--- src/rtl/uart_tx_buffer_pkg.sv ---
// Shared constants for the UART transmit buffer: default geometry and the
// 2-bit drain FSM state encoding.
package uart_tx_buffer_pkg;

    localparam int DEFAULT_DEPTH = 8;
    localparam int DEFAULT_WIDTH = 8;

    localparam logic [1:0] ST_IDLE      = 2'd0;
    localparam logic [1:0] ST_LAUNCH    = 2'd1;
    localparam logic [1:0] ST_WAIT_BUSY = 2'd2;
    localparam logic [1:0] ST_WAIT_DONE = 2'd3;

endpackage

--- src/rtl/sync_fifo.sv ---
// Circular-buffer FIFO with an explicit occupancy counter. A write while full
// is accepted only when a pop happens in the same cycle.
module sync_fifo
    import uart_tx_buffer_pkg::*;
#(
    parameter int DEPTH = DEFAULT_DEPTH,
    parameter int WIDTH = DEFAULT_WIDTH,
    localparam int AW   = $clog2(DEPTH)
) (
    input  logic             clk,
    input  logic             reset,
    input  logic             wr_en,
    input  logic [WIDTH-1:0] wr_data,
    input  logic             rd_en,
    output logic [WIDTH-1:0] rd_data,
    output logic             full,
    output logic             empty,
    output logic [AW:0]      count
);

    logic [WIDTH-1:0] mem [DEPTH];
    logic [AW-1:0]    wr_ptr;
    logic [AW-1:0]    rd_ptr;
    logic [AW:0]      count_q;
    logic             push;
    logic             pop;

    assign full    = (count_q == (AW+1)'(DEPTH));
    assign empty   = (count_q == '0);
    assign count   = count_q;
    assign rd_data = mem[rd_ptr];
    assign pop     = rd_en && !empty;
    assign push    = wr_en && (!full || pop);

    function automatic logic [AW-1:0] next_ptr(input logic [AW-1:0] ptr);
        return (ptr == AW'(DEPTH - 1)) ? '0 : ptr + 1'b1;
    endfunction

    always_ff @(posedge clk) begin
        if (!reset) begin
            wr_ptr  <= '0;
            rd_ptr  <= '0;
            count_q <= '0;
        end else begin
            if (push) wr_ptr <= next_ptr(wr_ptr);
            if (pop)  rd_ptr <= next_ptr(rd_ptr);
            case ({push, pop})
                2'b10:   count_q <= count_q + 1'b1;
                2'b01:   count_q <= count_q - 1'b1;
                default: count_q <= count_q;
            endcase
        end
    end

    // Storage carries no reset; only pointers and count define validity.
    always_ff @(posedge clk) begin
        if (push) mem[wr_ptr] <= wr_data;
    end

endmodule

--- src/rtl/uart_tx_buffer.sv ---
// Queues bytes stored by the CPU and hands them one at a time to the UART
// sender, waiting for each busy period to start and finish before the next.
module uart_tx_buffer
    import uart_tx_buffer_pkg::*;
#(
    parameter int DEPTH = DEFAULT_DEPTH,
    parameter int WIDTH = DEFAULT_WIDTH
) (
    input  logic                     clk,
    input  logic                     reset,
    input  logic                     wr_en,
    input  logic [WIDTH-1:0]         wr_data,
    input  logic                     clr_ovf,
    input  logic                     TX_STATUS,
    output logic                     TX_EN,
    output logic [WIDTH-1:0]         TX_DATA,
    output logic                     full,
    output logic                     empty,
    output logic [$clog2(DEPTH):0]   count,
    output logic                     overflow,
    output logic [1:0]               fsm_state
);

    logic [1:0]       state;
    logic             tx_en_q;
    logic [WIDTH-1:0] tx_data_q;
    logic             ovf_q;
    logic             pop;
    logic             drop;
    logic [WIDTH-1:0] head;

    // The head is popped during the LAUNCH cycle, so a full-FIFO write there is kept.
    assign pop  = (state == ST_LAUNCH);
    assign drop = wr_en && full && !pop;

    sync_fifo #(
        .DEPTH (DEPTH),
        .WIDTH (WIDTH)
    ) u_fifo (
        .clk     (clk),
        .reset   (reset),
        .wr_en   (wr_en),
        .wr_data (wr_data),
        .rd_en   (pop),
        .rd_data (head),
        .full    (full),
        .empty   (empty),
        .count   (count)
    );

    always_ff @(posedge clk) begin
        if (!reset) begin
            state     <= ST_IDLE;
            tx_en_q   <= 1'b0;
            tx_data_q <= '0;
        end else begin
            tx_en_q <= 1'b0;
            case (state)
                ST_IDLE: begin
                    if (!empty && TX_STATUS) begin
                        state     <= ST_LAUNCH;
                        tx_en_q   <= 1'b1;
                        tx_data_q <= head;
                    end
                end
                ST_LAUNCH:    state <= ST_WAIT_BUSY;
                ST_WAIT_BUSY: if (!TX_STATUS) state <= ST_WAIT_DONE;
                ST_WAIT_DONE: if (TX_STATUS)  state <= ST_IDLE;
                default:      state <= ST_IDLE;
            endcase
        end
    end

    // A dropped write wins over a same-cycle clear.
    always_ff @(posedge clk) begin
        if (!reset)       ovf_q <= 1'b0;
        else if (drop)    ovf_q <= 1'b1;
        else if (clr_ovf) ovf_q <= 1'b0;
    end

    assign TX_EN     = tx_en_q;
    assign TX_DATA   = tx_data_q;
    assign overflow  = ovf_q;
    assign fsm_state = state;

endmodule

--- config.mk ---
export PLATFORM = ihp-sg13g2
export DESIGN_NAME = uart_tx_buffer
export DESIGN_NICKNAME = d
export VERILOG_FILES = /design/src/rtl/uart_tx_buffer_pkg.sv /design/src/rtl/sync_fifo.sv /design/src/rtl/uart_tx_buffer.sv
export SDC_FILE = /design/constraint.sdc
export NUM_CORES = 1
export LEC_CHECK = 0
export BUFFER_PORTS_ARGS = -buffer_cell sg13g2_buf_2
export CAP_MARGIN = 25
export CORE_MARGIN = 20
export CORE_UTILIZATION = 50
export DETAILED_ROUTE_END_ITERATION = 8
export GPL_TIMING_DRIVEN = 0
export PLACE_DENSITY_LB_ADDON = 0.1
export SLEW_MARGIN = 20
export SYNTH_ARGS = -nofsm -noshare
export SYNTH_HDL_FRONTEND = slang
export SYNTH_HIERARCHICAL = 1
export SYNTH_SLANG_ARGS = --single-unit
--- constraint.sdc ---
create_clock -name clk -period 1.7 [get_ports clk]
set_input_delay 0.51 -clock clk [delete_from_list [all_inputs] [get_ports clk]]
set_output_delay 0.51 -clock clk [all_outputs]
set_load 0.01 [all_outputs]
After elaboration in Yosys (flattened, before gate mapping). Memory sizes are Yosys's and may differ from the RTL's. A register that Yosys moved wholly into a read port is not among the register bits. Cells that the tools add are included.

Register bits: 14. Bits in writable memories: 64. Input bits: 13. Output and inout port bits: 18. Logic and storage cells: 51. Memories: 1.

Memory list: u_fifo.mem (words 8, bits a word 8, rd ports 1, clocked after memory_dff 1, wr ports 1, RTL line sync_fifo.sv:21) `logic [WIDTH-1:0] mem [DEPTH];`.

Add/sub/neg operators: 4. Eq/ne operators: 11. Mux-type cells: 12. Reductions and logical operators: 17.

Operators by type and width (number): one-hot mux 2 bit (4 select lines) (1); one-hot mux 4 bit (2 select lines) (1); adder 3 x 1 -> 3 bit (second input constant) (2); equality test 2 bit (second input constant) (3); equality test 3 bit (second input constant) (2); 2-to-1 mux 2 bit (3); 2-to-1 mux 3 bit (2); inequality test 2 bit (second input constant) (3); logical AND 1 bit (5); 2-to-1 mux 1 bit (5); adder 4 x 1 -> 4 bit (second input constant) (1); equality test 2 x 1 -> 1 bit (second input constant) (2); equality test 4 bit (second input constant) (1); zero test 1 bit (4); zero test 4 bit (1); AND reduction 2 bit (2); nonzero test 2 bit (2); subtractor 4 x 1 -> 4 bit (second input constant) (1); AND reduction 3 bit (1); zero test 2 bit (1); logical OR 1 bit (1).

Longest topological paths before layout. Gate-level depths: netlist (run 1).

Depth after elaboration: 7. Gate-level depth with buffers: 7. Gate-level depth less buffers: 5.

Hierarchy. Netlist (run 1), hierarchy kept.

By module, submodules not included: sync_fifo (instances 1, cells an instance 256, area an instance 6671.5 um^2, sequential area each 3772.1 um^2); uart_tx_buffer (instances 1, cells an instance 53, area an instance 1039.7 um^2, sequential area each 587.9 um^2).

Worst setup path before layout (run 1). Ideal clock, no wire load.

Kind: input -> register. Start point: in wr_en. End point: mem u_fifo/mem[7][0] (netlist name). Setup time: 122 ps. Arrival: 1117 ps. Required time: 1578 ps. Path slack: 462 ps. Stages on the path: 5. Cell sequence: and2_1 > and2_1 > and3_1 > buf_2 > mux2_1.

Longest elaborated chain between the ends: 3.

Ends and longest elaborated chain: start: declaration (RTL line uart_tx_buffer.sv:11) `input logic wr_en,`; logical AND 1 bit (RTL line sync_fifo.sv:33) `assign push = wr_en && (!full || pop);`; 2-to-1 mux 1 bit (RTL line sync_fifo.sv:57) `if (push) mem[wr_ptr] <= wr_data;`; 2-to-1 mux 1 bit (not written as such) (RTL line sync_fifo.sv:57); end: declaration (RTL line sync_fifo.sv:21).

Every way passes these cells.

Worst setup path in the final report (run 1).
Start point: reg u_fifo.count_q[1] (netlist: u_fifo/count[1]). End point: out empty.

Longest elaborated chain between the ends: 1.

Ends and longest elaborated chain: start: declaration (RTL line sync_fifo.sv:24) `logic [AW:0] count_q;`; start signal: assignment (RTL line sync_fifo.sv:48) `2'b10: count_q <= count_q + 1'b1;`; start signal: assignment (RTL line sync_fifo.sv:49) `2'b01: count_q <= count_q - 1'b1;`; start signal: assignment (RTL line sync_fifo.sv:50) `default: count_q <= count_q;`; zero test 4 bit (RTL line sync_fifo.sv:29) `assign empty = (count_q == '0);`; end: declaration (RTL line uart_tx_buffer.sv:18) `output logic empty,`.

Every way passes these cells.

==> reports/results.tsv, run 1 <==
metric	value	unit
clock power share	23.1	%
Worst Max-Slew Pin Slew	0.485	ns
Root Buffer	buf_4	
total number of vias	2598	
R2R cell count	7	
Switching Share	17.3	%
DRT Pass-1 Iters	4	
Synth cell types	34	
Slew headroom	80.7	%
number of CTS-inserted buffers	17	
hpwl dp	8730	um
Hold Path Stages	1	
largest net degree at the start of global routing	17	
initial antenna violation count	0	
CP cell instances	buf_16 > buf_2 > or4_1 > inv_1 > buf_2	
post-route cell area	0.00916	mm2
RSZ-0062 raised after global routing	false	
failing checks	max-fanout violations	
I/O pin count	31	
CTS H-tree lvls	4	
Floorplan Core Area	0.0150	mm2
Slew Limit Fails	0	
filler cell count	722	
ANT cells	0	
Detailed Route Iter0 Violations	121	
Rows	32	
clk sinks	89	
vias in the first global route	2814	
Reg2Reg Setup Slack	0.13	ns
Final nets	472	
Sequential Power Share	63.6	%
worst hold slack	0.317	ns
first-pass GRT wire length	19000	um
Setup CP Type	flip-flop to output pin	
die height	164	um
Yosys warning count	4	
max-fanout violation count	1	
Die ar.	0.0270	mm2
CTS tree	done	
Internal Power	4.43	mW
CP Data Required Time	1.19	ns
Tapcells	0	
crit path capture type	output pin	
Psw	0.928	mW
synth-to-layout area growth	18.8	%
gr usage total	6.51	%
combinational family with the most area after synthesis	multiplexers	
Worst-path clk slew	0.04	ns
Starting Density	51.5	%
fin cells	464	
Max-Cap Viols	0	
gate count after technology mapping	309	
final WL	12200	um
FMAX	0.622	GHz
syn_area_per_cell	25.0	um2
TNS Setup	0	ns
Logic pwr share	13.3	%
Hold WC Path Type	flip-flop to flip-flop	
register area	0.00436	mm2
Pleak	424	nW
gpl congestion	0.469	
Worst EP arrival	1.10	ns
clk_skew	0.00340	ns
Bufs on Longest Clock Path	2	
DRC violations left	0	
WL Metal2	6460	um
dpl cells	439	
crit-path most repeated cell	buf_2	
post-DR wirelength/cell	26.4	um
fin crit share	94.5	%
Routed Antenna Nets	0	
most common flop cell mapped by yosys	dfrbpq_1	
WP buf/inv	4	
PortBufs	30	
synthesized area	0.00771	mm2
VDD IR max	8.76	mV
Final min period	1.61	ns
CP max stage cell	dfrbpq_1	
DR vias/cell	5.60	
overall power	5.36	mW
status	complete, but fails checks	
Startpoint Class	flip-flop	
Setup crit start	u_fifo/count[1]	
hold_sp	u_fifo/mem[4][6]	
Compound-Gate Fraction of Synth Area	2.12	%
#FFs+latches synth	89	
Crit path max-delay family	buffers and inverters	
DP Area	0.00871	mm2
Remaining Overflow, GRT	0	
cell count along the critical path	5	
routed wl Metal4	88	um
Simple-Gate Fraction of Synth Area	9.18	%
sequential area share after synthesis	56.5	%
proportion of layout cells with a drive suffix above 1	15.1	%
xor/xnor share of the synthesized area	0.753	%
mux cell area share after synthesis	27.4	%
multi-input logic area	0.00305	mm2
Max stage delay on crit path	0.21	ns
Die W	164	um
Fin. Hold Viols	0	
worst skew pair latency	0.33	ns
routed wl Metal3	5680	um
crit path max fanout	8	
Final Setup Violations	0	
Power Density	585	mW/mm2
==> layout by cell type, fill, tap and decap left out, types with 13 or more instances in the layout <==
| cell | synthesis | layout |
|---|---|---|
| dfrbpq_1 | 89 | 89 |
| tiehi | 2 | 89 |
| mux2_1 | 83 | 83 |
| buf_2 | 3 | 37 |
| and2_1 | 22 | 22 |
| buf_8 | 1 | 17 |
| mux4_1 | 16 | 16 |
| buf_1 | 5 | 14 |
| inv_1 | 6 | 13 |
| nor2_1 | 13 | 13 |
==> metrics by stage <==
stage               util (%)  worst slack (ns)
CTS                     61.1            0.0143
finish                  61.2            0.0934
floorplan                  -             0.462
global route            61.2           0.00206
global placement        57.5             0.241
detailed placement      58.1            -0.130
==> synth_stat cells (5+ instances only) <==
cell type  instances  area share [%]
dfrbpq_1          89              57
mux2_1            83              20
and2_1            22             2.6
mux4_1            16             7.9
nor2_1            13             1.2
a21oi_1            8            0.94
buf_4              8             1.5
nand2_1            7            0.66
nand4_1            7            0.99
inv_1              6            0.42
buf_1              5            0.47
nand2b_1           5            0.59
==> sequential cells by signal, summed over array words and instances (netlist names), named ones only <==
name / flops
TX_EN: 1
u_fifo/mem: 64
fsm_state: 2
overflow: 1
u_fifo/rd_ptr: 3
u_fifo/wr_ptr: 3
TX_DATA: 8
u_fifo/count: 4
==> per-layer routing <==
metal   part of all wire [%]  track usage, %  vias to the layer above
Metal5                     0               0                        -
Metal4                  0.72               0                        0
Metal3                    46            10.5                       22
Metal2                    53            16.2                     1158
Metal1                     -               -                     1418
==> final timing paths <==
| check | to |
|---|---|
| worst min register to register | u_fifo/mem[4][6] |
| worst min-delay path | u_fifo/mem[4][6] |
| worst max-delay path | empty |
| worst max register to register | TX_DATA[4] |
==> logic make-up after synthesis <==
family                 count (synthesis)
multiplexers                          99
buffers and inverters                 25
other                                  2
AO/OA/AOI/OAI                         16
AND/OR/NAND/NOR                       74
flip-flops                            89
XOR/XNOR                               4
==> worst register-to-register path: cells and delay by family (launching register included) <==
family	cells	stage delay, ns
buffers and inverters	3	0.74
multiplexers	3	0.46
flip-flops	1	0.17
AND/OR/NAND/NOR	1	0.09
==> power by group through the flow <==
stage | logic [mW] | registers (mW) | clock network, mW
global route | 0.785 | 3.43 | 1.35
floorplan | 0.511 | 3.41 | 0
finish | 0.712 | 3.41 | 1.24
global placement | 0.674 | 3.43 | 0
CTS | 0.716 | 3.41 | 1.27
detailed placement | 0.705 | 3.44 | 0
==> what timing repair did <==
| item | 4_1_cts | 5_1_grt |
|---|---|---|
| pin swaps | 1 | 1 |
| setup buffers | 1 | 0 |
| endpoints found under the setup margin | 15 | 50 |
| hold buffers | 0 | 0 |
| gates resized for setup | 3 | 4 |
==> layout make-up <==
class / count / area share [%]
Sequential cell: 89 / 47.6
Inverter: 7 / 0.475
Clock inverter: 7 / 0.416
Timing Repair Buffer: 44 / 4.24
Multi-Input combinational cell: 193 / 33.3
Tie cell: 89 / 7.05
Buffer: 18 / 2.71
Clock buffer: 17 / 4.28
Note: power is estimated with default switching activity, not from simulation.
==> inputs of run 2 (changes only) <==
- ABC_AREA: default -> 1
==> run 2 against run 1 <==
Net effect:
- the flow still finishes with violations (max-fanout violations)
- via count rose by 45%
- hold slack got worse by 0.033 ns
- final cell count rose by 47%
- critical path type is now flip-flop to flip-flop
- largest cell class unchanged
==> reports/results.tsv, run 2 <==
metric	value	unit	change
status	complete, but fails checks		unchanged
failing checks	max-fanout violations		unchanged
PortBufs	30		unchanged
CP max stage cell	dfrbpq_1		unchanged
final WL	15500	um	was 12200 um
most frequent cells in the layout	o21ai_1, dfrbpq_1, tiehi		was dfrbpq_1, tiehi, mux2_1
Die W	165	um	was 164 um
Hold WC Path Type	flip-flop to flip-flop		unchanged
worst skew pair latency	0.33	ns	about the same
Tapcells	0		unchanged
most common flop cell mapped by yosys	dfrbpq_1		unchanged
proportion of layout cells with a drive suffix above 1	13.7	%	was 15.1%
largest net degree at the start of global routing	17		unchanged
Power Density	603	mW/mm2	was 585 mW/mm2
Slew Limit Fails	0		unchanged
initial antenna violation count	0		unchanged
RSZ-0062 raised after global routing	false		unchanged
Starting Density	52.0	%	was 51.5%
gpl congestion	0.457		was 0.469
Final Setup Violations	0		unchanged
CTS tree	done		unchanged
Psw	1.22	mW	was 0.928 mW
clock power share	22.0	%	was 23.1%
Worst Max-Slew Pin Slew	0.245	ns	was 0.485 ns
hpwl dp	11800	um	was 8730 um
Max stage delay on crit path	0.22	ns	was 0.21 ns
most common cell after layout, fill and taps aside	o21ai_1		
VDD IR max	8.73	mV	was 8.76 mV
FMAX	0.649	GHz	was 0.622 GHz
gr usage total	7.88	%	was 6.51%
Final nets	692		was 472
Logic pwr share	16.5	%	was 13.3%
count leader, synth	o21ai_1		was dfrbpq_1
fin crit share	90.6	%	was 94.5%
Max-Cap Viols	0		unchanged
Rows	32		unchanged
Worst-path clk slew	0.04	ns	about the same
total number of vias	3755		was 2598
WP buf/inv	5		was 4
DP Area	0.00892	mm2	was 0.00871 mm2
ANT cells	0		unchanged
die height	165	um	was 164 um
Sequential Power Share	61.6	%	was 63.6%
worst slack, placed	-0.0397	ns	was -0.130 ns
post-DR wirelength/cell	22.6	um	was 26.4 um
DRT Pass-1 Iters	4		unchanged
I/O pin count	31		unchanged
Yosys warning count	4		unchanged
Remaining Overflow, GRT	0		unchanged
DR vias/cell	5.49		was 5.60
Crit path max-delay family	simple AND/OR/NAND/NOR gates		was buffers and inverters
Hold Buf Count CTS	0		unchanged
Detailed Route Iter0 Violations	207		was 121
max-fanout violation count	1		unchanged
Worst EP arrival	1.74	ns	was 1.10 ns
gate count after technology mapping	500		was 309
DRC violations left	0		unchanged
top cell type's share of synthesized area	55.5	%	was 56.5%
Routed Antenna Nets	0		unchanged
sequential area share after synthesis	55.5	%	was 56.5%
Synth area leaders	dfrbpq_1, o21ai_1, nand2_1		was dfrbpq_1, mux2_1, mux4_1
Pleak	394	nW	was 424 nW
first-pass GRT wire length	24000	um	was 19000 um
Bufs on Longest Clock Path	2		unchanged
crit path capture type	flip-flop		was output pin
Largest register FFs	64		unchanged
Startpoint Class	flip-flop		unchanged
vias in the first global route	3810		was 2814
Setup CP Type	flip-flop to flip-flop		was flip-flop to output pin
number of CTS-inserted buffers	17		unchanged
Synth cell types	27		was 34
clk sinks	89		unchanged
Floorplan Core Area	0.0151	mm2	was 0.0150 mm2
CTS H-tree lvls	4		unchanged
Fin. Hold Viols	0		unchanged
largest reg by FF count	u_fifo/mem		unchanged
worst setup margin	0.160	ns	was 0.0934 ns
crit path max fanout	8		unchanged
largest area contributor in the netlist	dfrbpq_1		unchanged
post-route cell area	0.00952	mm2	was 0.00916 mm2
Root Buffer	buf_4		unchanged
Slew headroom	90.2	%	was 80.7%
Die ar.	0.0273	mm2	was 0.0270 mm2
Final min period	1.54	ns	was 1.61 ns
syn_area_per_cell	15.7	um2	was 25.0 um2
Synth top cells by count	o21ai_1, dfrbpq_1, nand2_1, inv_1, a21oi_1		was dfrbpq_1, mux2_1, and2_1, mux4_1, nor2_1
CP Data Required Time	1.90	ns	was 1.19 ns
#FFs+latches synth	89		unchanged
Internal Power	4.51	mW	was 4.43 mW
synthesized area	0.00785	mm2	was 0.00771 mm2
synth-to-layout area growth	21.2	%	was 18.8%
CP cell instances	inv_1 > nand2_1 > inv_1 > nand2b_2 > nand2_2 > inv_4 > nand2_2 > nor2b_2 > buf_2 > buf_1 > nand2_1 > o21ai_1		was buf_16 > buf_2 > or4_1 > inv_1 > buf_2
TNS Setup	0	ns	unchanged
clk_skew	0.00509	ns	was 0.00340 ns
Switching Share	21.3	%	was 17.3%
run 2: cell types whose count changed after synthesis, sizes merged, moves of 6 or more:
cell | before | now
mux2 | 83 | 0
nor2b | 4 | 19
buf | 18 | 24
nand4 | 7 | 1
o21ai | 4 | 96
nand3 | 3 | 14
a22oi | 0 | 8
nor2 | 13 | 29
and2 | 22 | 0
a21oi | 8 | 47
mux4 | 16 | 0
inv | 7 | 67
nand2 | 7 | 81
run 2: layout make-up:
cell class	count	area, um2
repair buffers	73	606
clock inverters	7	38.1
inverters	67	381
multi-input cells	318	2860
clock buffers	17	392
tie cells	89	646
plain buffers	24	241
fillers	806	5580
flip-flops and latches	89	4360
run 2: cells by family (layout without fill, tap and decap cells):
logic type / after synthesis / after routing / synth area share, %
AOI/OAI and AO/OA: 152 / 152 / 17.9
buffers and inverters: 91 / 188 / 7.93
DFF: 89 / 89 / 55.5
xor gates and xnor gates: 4 / 4 / 0.739
other: 2 / 89 / 0.185
and+or+nand+nor: 162 / 162 / 17.7
run 2: power groups by stage:
stage | Sequential, mW | Combinational [mW] | Clock (mW)
global placement | 3.55 | 0.897 | 0
floorplan | 3.54 | 0.636 | 0
CTS | 3.53 | 0.941 | 1.28
detailed placement | 3.56 | 0.936 | 0
finish | 3.53 | 0.944 | 1.26
global route | 3.56 | 1.06 | 1.37
run 2: worst register-to-register path: stages, from the launching register on:
cell and delay (ns):
dfrbpq_1 0.22, inv_1 0.05, nand2_1 0.07, inv_1 0.07, nand2b_2 0.10, nand2_2 0.11, inv_4 0.07, nand2_2 0.11
nor2b_2 0.19, buf_2 0.14, buf_1 0.17, nand2_1 0.08, o21ai_1 0.05
run 2: final timing paths:
check | startpoint | to | slack, ns | cells after the start
hold / removal | u_fifo/rd_ptr[2] | u_fifo/rd_ptr[2] | 0.28 | 1
hold reg to reg | u_fifo/rd_ptr[2] | u_fifo/rd_ptr[2] | 0.28 | 1
setup reg to reg | fsm_state[1] | u_fifo/mem[6][5] | 0.16 | 12
setup / recovery | fsm_state[1] | u_fifo/mem[6][5] | 0.16 | 12
run 2: per-stage QoR:
stage / hold WS, ns / utilization, % / total power, mW / instances
2_1_floorplan: 0.256 / - / 4.18 / 587
3_3_place_gp: 0.276 / 58.0 / 4.45 / 617
3_5_place_dp: 0.281 / 59.1 / 4.50 / 640
4_1_cts: 0.290 / 62.0 / 5.76 / 664
5_1_grt: 0.310 / 63.1 / 5.99 / 684
6_report: 0.284 / 63.1 / 5.74 / 684
run 2: timing repair:
action / 4_1_cts / 5_1_grt
setup buffers: 0 / 20
pin swaps: 0 / 3
gates cloned: 0 / 0
gates resized for setup: 1 / 2
setup endpoints to repair: 4 / 22
run 2: per-layer routing:
layer   GRT usage [%]  wire length (um)  part of all wire [%]  vias up
Metal3           13.2              7010                    45       96
Metal5              0                 2                 0.013        -
Metal2           18.7              7760                    50     1690
Metal1              -                 -                     -     1967
Metal4          0.252               693                   4.5        2
